**config.mk**
```make
export PLATFORM = ihp-sg13g2
export DESIGN_NAME = l2d_rx
export DESIGN_NICKNAME = d
export VERILOG_FILES = /design/src/rtl/l2d_pkg.sv /design/src/rtl/sync_2ff.sv /design/src/rtl/l2d_rx.sv
export SDC_FILE = /design/constraint.sdc
export NUM_CORES = 1
export LEC_CHECK = 0
export BUFFER_PORTS_ARGS = -buffer_cell sg13g2_buf_1
export CELL_PAD_IN_SITES_DETAIL_PLACEMENT = 1
export CELL_PAD_IN_SITES_GLOBAL_PLACEMENT = 2
export CORE_UTILIZATION = 35
export DETAILED_ROUTE_END_ITERATION = 8
export GPL_ROUTABILITY_DRIVEN = 0
export MAX_ROUTING_LAYER = Metal4
export PLACE_DENSITY = 0.68
export SYNTH_ARGS = -nofsm -noshare
export SYNTH_HDL_FRONTEND = slang
export SYNTH_SLANG_ARGS = --single-unit
```
**constraint.sdc**
```tcl
create_clock -name clk -period 3.5 [get_ports clk]
set_input_delay 0.525 -clock clk [delete_from_list [all_inputs] [get_ports clk]]
set_output_delay 0.525 -clock clk [all_outputs]
set_load 0.05 [all_outputs]
```
**src/rtl/l2d_pkg.sv**
```systemverilog
// Shared definitions for both ends of the D2L serial link.
//   rx_state_e  : receiver FSM states
//   LINE_IDLE   : level of an idle line
//   START_BIT   : level of the start bit
//   STOP_BIT    : level of the stop bit
//   even_parity : even-parity bit of a payload, zero-extended to 64 bits by the caller
package l2d_pkg;

  typedef enum logic [2:0] {
    StIdle,
    StStart,
    StData,
    StParity,
    StStop,
    StBreak
  } rx_state_e;

  localparam logic LINE_IDLE = 1'b1;
  localparam logic START_BIT = 1'b0;
  localparam logic STOP_BIT  = 1'b1;

  // Zero padding does not change the XOR, so any payload width up to 64 can share this.
  function automatic logic even_parity(input logic [63:0] data);
    return ^data;
  endfunction

endpackage

```
**src/rtl/sync_2ff.sv**
```systemverilog
// Two-flop synchronizer for an asynchronous single-bit line entering the clk_i domain.
//   clk_i : destination clock
//   rst_i : asynchronous active-high reset; both flops reset to the idle line level
//   d_i   : asynchronous input
//   q_o   : synchronized output, d_i delayed by two clk_i edges
module sync_2ff
  import l2d_pkg::*;
(
  input  logic clk_i,
  input  logic rst_i,
  input  logic d_i,
  output logic q_o
);

  logic meta_q;
  logic sync_q;

  always_ff @(posedge clk_i or posedge rst_i) begin
    if (rst_i) begin
      meta_q <= LINE_IDLE;
      sync_q <= LINE_IDLE;
    end else begin
      meta_q <= d_i;
      sync_q <= meta_q;
    end
  end

  assign q_o = sync_q;

endmodule

```
**src/rtl/l2d_rx.sv**
```systemverilog
// Link-to-data receiver: recovers one framed word (start, DATA_W bits MSB first, optional
// even parity, stop) from the serial line and holds it on DATA_OUT until acknowledged.
//   clk, rst  : clock and asynchronous active-high reset
//   link_rx   : serial line, idle high, asynchronous to clk
//   rd_en     : one-cycle acknowledge; clears DONE, FRM_ERR and OVERRUN
//   DATA_OUT  : last good received word
//   DONE      : word available until rd_en
//   PAR_ERR   : parity mismatch on the word in DATA_OUT
//   FRM_ERR   : sticky, stop bit sampled low
//   OVERRUN   : sticky, word committed while DONE was still high
//   BUSY      : receiver not idle
module l2d_rx
  import l2d_pkg::*;
#(
  parameter int unsigned DATA_W       = 64,
  parameter int unsigned CLKS_PER_BIT = 8,
  parameter int unsigned PARITY_EN    = 1
) (
  input  logic              clk,
  input  logic              rst,
  input  logic              link_rx,
  input  logic              rd_en,
  output logic [DATA_W-1:0] DATA_OUT,
  output logic              DONE,
  output logic              PAR_ERR,
  output logic              FRM_ERR,
  output logic              OVERRUN,
  output logic              BUSY
);

  localparam int unsigned CntW = $clog2(CLKS_PER_BIT);
  localparam int unsigned BitW = $clog2(DATA_W);
  localparam logic [CntW-1:0] HalfLast = CntW'(CLKS_PER_BIT / 2 - 1);
  localparam logic [CntW-1:0] CntLast  = CntW'(CLKS_PER_BIT - 1);
  localparam logic [BitW-1:0] BitLast  = BitW'(DATA_W - 1);

  logic rx_s;

  sync_2ff u_sync (
    .clk_i (clk),
    .rst_i (rst),
    .d_i   (link_rx),
    .q_o   (rx_s)
  );

  rx_state_e         state_q, state_d;
  logic [CntW-1:0]   clk_cnt_q, clk_cnt_d;
  logic [BitW-1:0]   bit_cnt_q, bit_cnt_d;
  logic [DATA_W-1:0] shift_q, shift_d;
  logic              par_bad_q, par_bad_d;
  logic [DATA_W-1:0] data_q, data_d;
  logic              done_q, done_d;
  logic              par_err_q, par_err_d;
  logic              frm_err_q, frm_err_d;
  logic              overrun_q, overrun_d;

  logic start_tick, bit_tick, commit, frm_fail;

  // Start bit is checked half a bit in; every later bit one full bit after the previous one.
  assign start_tick = (clk_cnt_q == HalfLast);
  assign bit_tick   = (clk_cnt_q == CntLast);

  always_ff @(posedge clk or posedge rst) begin
    if (rst) begin
      state_q <= StIdle;
    end else begin
      state_q <= state_d;
    end
  end

  always_comb begin
    state_d   = state_q;
    clk_cnt_d = clk_cnt_q + 1'b1;
    bit_cnt_d = bit_cnt_q;
    shift_d   = shift_q;
    par_bad_d = par_bad_q;
    unique case (state_q)
      StIdle: begin
        clk_cnt_d = '0;
        if (rx_s == START_BIT) state_d = StStart;
      end
      StStart: begin
        if (start_tick) begin
          clk_cnt_d = '0;
          bit_cnt_d = '0;
          state_d   = (rx_s == START_BIT) ? StData : StIdle;
        end
      end
      StData: begin
        if (bit_tick) begin
          clk_cnt_d = '0;
          shift_d   = {shift_q[DATA_W-2:0], rx_s};
          bit_cnt_d = bit_cnt_q + 1'b1;
          if (bit_cnt_q == BitLast) state_d = (PARITY_EN != 0) ? StParity : StStop;
        end
      end
      StParity: begin
        if (bit_tick) begin
          clk_cnt_d = '0;
          par_bad_d = even_parity(64'(shift_q)) ^ rx_s;
          state_d   = StStop;
        end
      end
      StStop: begin
        if (bit_tick) begin
          clk_cnt_d = '0;
          // Straight back to idle so a start bit right after the stop bit is not missed.
          state_d   = (rx_s == STOP_BIT) ? StIdle : StBreak;
        end
      end
      StBreak: begin
        clk_cnt_d = '0;
        if (rx_s == LINE_IDLE) state_d = StIdle;
      end
      default: state_d = StIdle;
    endcase
  end

  always_comb begin
    commit   = (state_q == StStop) && bit_tick && (rx_s == STOP_BIT);
    frm_fail = (state_q == StStop) && bit_tick && (rx_s != STOP_BIT);
    BUSY     = (state_q != StIdle);

    data_d    = data_q;
    par_err_d = par_err_q;
    done_d    = done_q;
    overrun_d = overrun_q;
    frm_err_d = frm_err_q;
    // A commit on the same edge as rd_en wins: the new word stays flagged as available.
    if (commit) begin
      data_d    = shift_q;
      par_err_d = par_bad_q;
      done_d    = 1'b1;
    end else if (rd_en) begin
      done_d = 1'b0;
    end
    if (commit && done_q && !rd_en) begin
      overrun_d = 1'b1;
    end else if (rd_en) begin
      overrun_d = 1'b0;
    end
    if (frm_fail) begin
      frm_err_d = 1'b1;
    end else if (rd_en) begin
      frm_err_d = 1'b0;
    end
  end

  always_ff @(posedge clk or posedge rst) begin
    if (rst) begin
      clk_cnt_q <= '0;
      bit_cnt_q <= '0;
      shift_q   <= '0;
      par_bad_q <= 1'b0;
      data_q    <= '0;
      done_q    <= 1'b0;
      par_err_q <= 1'b0;
      frm_err_q <= 1'b0;
      overrun_q <= 1'b0;
    end else begin
      clk_cnt_q <= clk_cnt_d;
      bit_cnt_q <= bit_cnt_d;
      shift_q   <= shift_d;
      par_bad_q <= par_bad_d;
      data_q    <= data_d;
      done_q    <= done_d;
      par_err_q <= par_err_d;
      frm_err_q <= frm_err_d;
      overrun_q <= overrun_d;
    end
  end

  assign DATA_OUT = data_q;
  assign DONE     = done_q;
  assign PAR_ERR  = par_err_q;
  assign FRM_ERR  = frm_err_q;
  assign OVERRUN  = overrun_q;

endmodule
```
# ---- Word level (Yosys, flattened, before mapping)
# Cells that the tools add are included.
# W data, S select, Z words.
dict set report word_totals {
  in_bits 4
  output_inout_bits 69
  register_bits 147
  word_cells 70
}
dict set report classes {
  bitwise 2
  n_eq_ne 15
  addsub 2
  muxes 20
  reduce_logical 19
}
# cell count
set op_table {}
lappend op_table {{$reduce_xor A64 Y1} 1}
lappend op_table {{$mux W3} 10}
lappend op_table {{$pmux W3 S6} 1}
lappend op_table {{$mux W6} 2}
lappend op_table {{$ne A2 B2 Y1 const B} 6}
lappend op_table {{$pmux W6 S2} 1}
lappend op_table {{$eq A3 B2 Y1 const B} 3}
lappend op_table {{$eq A3 B3 Y1 const B} 3}
lappend op_table {{$pmux W3 S3} 1}
lappend op_table {{$reduce_bool A2 Y1} 4}
lappend op_table {{$reduce_and A7 Y1} 1}
lappend op_table {{$add A6 B1 Y6 const B} 1}
lappend op_table {{$eq A6 B6 Y1 const B} 1}
lappend op_table {{$logic_and A1 B1 Y1} 5}
lappend op_table {{$mux W1} 4}
lappend op_table {{$reduce_and A2 Y1} 2}
lappend op_table {{$add A3 B1 Y3 const B} 1}
lappend op_table {{$eq A3 B1 Y1 const B} 1}
lappend op_table {{$logic_not A3 Y1} 1}
lappend op_table {{$reduce_and A3 Y1} 1}
lappend op_table {{$reduce_bool A3 Y1} 1}
lappend op_table {{$reduce_or A3 Y1} 1}
lappend op_table {{$mux W2} 1}
lappend op_table {{$ne A2 B1 Y1 const B} 1}
lappend op_table {{4 further kinds} 4}

# ---- Depth between registers and ports, before layout
dict set report depth {
  word_depth 6
  ltp_mapped 10
  ltp_nobuf 8
}

# ---- Hierarchy
# From an unflattened synthesis, not the netlist that was laid out.
dict set report hier_totals {
  hier_cells 439
  area_unflattened_um2 11452.5
}
# module n_inst cells_each area_each_um2
set by_module_without_submodules {}
lappend by_module_without_submodules {l2d_rx 1 434 11332.7}
lappend by_module_without_submodules {sync_2ff 1 5 119.8}

# ---- Least setup slack after synthesis
# Ideal clock, no wire load.
dict set report synth_path {
  path_type {reg2reg}
  from {reg u_sync.sync_q, in the netlist u_sync.q_o}
  to {reg par_bad_q}
  setup_ns 0.123
  slack_ns 2.259
  t_arrival_ns 1.118
  stages_incl_launch_ff 10
  cell_sequence {dfrbpq_1 buf_16 xor2_1 xnor2_1 xnor2_1 xnor2_1 xnor2_1 xnor2_1 xnor2_1 o21ai_1}
}
dict set report synth_between {
  elab_chain_cells 1
}
# element line
set synth_rtl {}
lappend synth_rtl {{start: declaration} sync_2ff.sv:16} ;# logic sync_q;
lappend synth_rtl {{start signal: assignment} sync_2ff.sv:24} ;# sync_q <= meta_q;
lappend synth_rtl {{$xor A1 B1 Y1} l2d_rx.sv:100} ;# par_bad_d = even_parity(64'(shift_q)) ^ rx_s;
lappend synth_rtl {{end signal: assignment} l2d_rx.sv:164} ;# par_bad_q <= par_bad_d;
lappend synth_rtl {{end: declaration} l2d_rx.sv:50} ;# logic par_bad_q, par_bad_d;
# No other way between the ends.
# A chain may end at the register's enable or synchronous reset.

# ---- Final worst setup path
dict set report layout_path {
  from {reg clk_cnt_q[0]}
  to {reg data_q[53], in the netlist DATA_OUT[53]}
}
dict set report layout_between {
  elab_chain_cells 3
}
# element line
set layout_rtl {}
lappend layout_rtl {{start: declaration} l2d_rx.sv:47} ;# logic [CntW-1:0] clk_cnt_q, clk_cnt_d;
lappend layout_rtl {{start signal: assignment} l2d_rx.sv:161} ;# clk_cnt_q <= clk_cnt_d;
lappend layout_rtl {{$eq A3 B3 Y1} l2d_rx.sv:61} ;# assign bit_tick = (clk_cnt_q == CntLast);
lappend layout_rtl {{$logic_and A1 B1 Y1 (2 in series)} l2d_rx.sv:120} ;# commit = (state_q == StStop) && bit_tick && (rx_s == STOP_BIT);
lappend layout_rtl {{end signal: assignment} l2d_rx.sv:165} ;# data_q <= data_d;
lappend layout_rtl {{end: declaration} l2d_rx.sv:51} ;# logic [DATA_W-1:0] data_q, data_d;
# No other way between the ends.

==> results by group <==
Yosys
  • Mapped Nets: roughly 440
  • Mapped Cells: 440
  • Synth top area cells: dfrbpq_1 (63%), mux2_1 (21%), xnor2_1 (7.2%)
  • Yosys top cell area share: 62.9%
  • Post-synthesis area per instance: between 20 and 30 sq um
  • Synth area leader: dfrbpq_1
  • Synthesized area: roughly 0.011 sq mm
  • Unique cell type count in the Yosys netlist: 24
  • Sequential share of the synthesized area: between 60 and 70%
  • Main flop type after synthesis: dfrbpq_1
  • FF+latch count, synth: about 150
  • Yosys warnings: 1

Layout
  • Layout cell share with drive strength beyond 1: 8.19%
  • Multi-input logic area: about 0.0039 sq mm
  • Fillers: roughly 2000
  • Most frequent cells in the layout: dfrbpq_1 (147), mux2_1 (130), buf_1 (119)
  • Final instance area: approximately 0.014 sq mm
  • Inserted Diodes: 0
  • Register Area: between 0.007 and 0.008 sq mm
  • Area grow syn2layout: 18.8%
  • Util after Layout: 42.4%
  • Commonest non-fill, non-tap cell in the layout: dfrbpq_1
  • Final nets: roughly 590

GRT
  • First-pass GRT wire length: 29.5 mm
  • Number of global-route vias before repair: 4255
  • Largest net degree at the start of global routing: 17
  • Overall routing resource usage: roughly 7.8%
  • Initial antenna violation count: 0
  • Remaining global-route overflow: 0

Floorplanning
  • Die footprint: about 0.047 sq mm
  • Chip height: roughly 220 um
  • Die X: approximately 220 um
  • I/O pin count: 73
  • Starting Density: between 30 and 40%
  • Core area: 0.0321 sq mm
  • Row count: 47
  • Well Taps: 0

Worst setup path
  • Crit end category: register
  • Worst path slowest cell: nand4_1
  • Worst path cell trace: and2_1 -> and2_1 -> nand4_1 -> buf_1 -> buf_1 -> buf_1 -> mux2_1
  • RR Startpoint: clk_cnt_q[0]$_DFF_PP0_
  • WP data arrival: 2070 ps
  • Critical setup path kind: register to register
  • Worst EP required: roughly 3800 ps
  • Critical path launch point type: register
  • Most frequent cell on the critical path: buf_1
  • Max incr delay on CP: 380 ps
  • Crit path from: clk_cnt_q[0]$_DFF_PP0_
  • Critical Path Fanout Max: 8

STA
  • Unrepaired setup endpoints after global routing: no
  • Max-fanout violation count: 1
  • Period utilization: about half
  • Least-Margin Pin Slew: 386 ps
  • Setup_tns: 0 ps
  • Worst setup margin: approximately 1700 ps
  • Slew Viols, Final: 0
  • Fmax: roughly 550 MHz
  • Layout Skew: ~11 ps
  • Final Hold Vio Count: 0
  • Crit path time final: around 1800 ps
  • Setup violations, final: 0
  • Max_slew headroom: between 80% and 90%

Drt
  • Vias: between 3000 and 4000
  • DRT Pass-1 Iters: 4
  • Routed wire per std cell: 31.3 um
  • Total Wirelength: 18.7 mm
  • WL Metal3: between 8 and 9 mm
  • Routed length on Metal4: slightly above 60 um
  • WL Metal2: slightly above 10 mm
  • Vias per std cell: around 6.1
  • Post-route DRC: 0
  • Antenna-violating nets left: 0
  • Drt initial violations: approximately 180

CTS
  • Clock-pin slew on the worst setup and hold paths: 20 ps
  • CTS tree: done
  • Post-CTS setup buffer count: 0
  • Clock latency on the worst-skew pair: approximately 370 ps
  • Hold-fix buffers, CTS: 0
  • Htree depth: 5
  • Root Buffer: buf_8
  • Clk buf depth: 3
  • CTS Buf Count: 49
  • TritonCTS Sinks: ~150
  • # resized after CTS: 0

Min path
  • Hold Path Origin: u_sync.meta_q$_DFF_PP1_
  • Hold Crit Class: register to register

Placement
  • Placed Area: roughly 0.012 sq mm
  • Post-DP HPWL: 13.7 mm
  • Port bufs: 72
  • DP Worst Slack: around 1700 ps

Status
  • Status: complete, but fails checks
  • Failing checks: fanout limit

Run
  • Max-Cap Viols: 0

Power
  • Overall Power: ~4.7 mW
  • Peak VDD IR: ~2.6 mV
  • PD cells: approximately 340 mW/mm^2
  • Pleak: about 1200 nW
[flip-flops by register name, indices dropped and copies added (netlist names), 3 cells and up]
register and cells:
clk_cnt_q 3, shift_q 64, state_q 3, DATA_OUT 64, bit_cnt_q 6
[power by group]
group          total, mW  internal (mW)  switching [mW]
Sequential          2.40           2.36          0.0377
Clock               1.96           1.36           0.593
Combinational      0.314          0.136           0.178
[routing by layer]
| metal | track usage [%] | share of wire [%] | vias to the layer above |
|---|---|---|---|
| Metal3 | 8.96 | 44 | 12 |
| Metal1 | - | - | 1936 |
| Metal4 | 0 | 0.33 | 0 |
| Metal5 | - | 0 | - |
| Metal2 | 14.0 | 56 | 1707 |
[final timing paths]
kind,cells past startpoint,endpoint,slack (ps)
setup / recovery,7,DATA_OUT[53]$_DFFE_PP0P_,1690
hold / removal,0,u_sync.q_o$_DFF_PP1_,190
setup reg to reg,7,DATA_OUT[53]$_DFFE_PP0P_,1690
hold reg to reg,0,u_sync.q_o$_DFF_PP1_,190
max in group asynchronous,6,DATA_OUT[49]$_DFFE_PP0P_,2130
min in group asynchronous,2,DATA_OUT[30]$_DFFE_PP0P_,420
[cells by family (layout without fill, tap and decap cells)]
logic type | Yosys count | count (layout) | share of synthesized area [%]
AOI/OAI and AO/OA | 19 | 19 | 1.52
and+or+nand+nor | 43 | 43 | 3.30
DFF | 147 | 147 | 62.9
muxes | 130 | 130 | 20.6
buffers and inverters | 33 | 191 | 3.00
xor gates and xnor gates | 68 | 68 | 8.63
[cell usage after synthesis (2+ instances only)]
cell type,number
dfrbpq_1,147
mux2_1,130
xnor2_1,57
nor2_1,12
nand2_1,11
o21ai_1,11
xor2_1,11
buf_2,10
inv_1,10
buf_4,9
a21oi_1,7
nand4_1,4
and2_1,3
buf_1,3
nand3_1,3
and4_1,2
nor3_1,2
or3_1,2
[stage by stage]
| step | cells | hold slack [ps] |
|---|---|---|
| after CTS | 598 | 192 |
| final | 598 | 191 |
| after floorplan | 440 | 184 |
| after global placement | 536 | 184 |
| after global routing | 598 | 196 |
| after detailed placement | 536 | 185 |
[area by class of cell]
class,count,area share (%)
Clock buffer,49,11.1
Sequential cell,147,53.0
Clock inverter,13,0.521
Multi-Input combinational cell,260,28.7
Inverter,10,0.400
Timing Repair Buffer,119,6.35
[worst max-delay path: cells and delay by family (launching register included)]
family / cells / cell delay [ps]
buffers and inverters: 3 / 620
and+or+nand+nor: 3 / 700
DFF: 1 / 200
muxes: 1 / 170
Note: power is estimated with default switching activity, not from simulation.
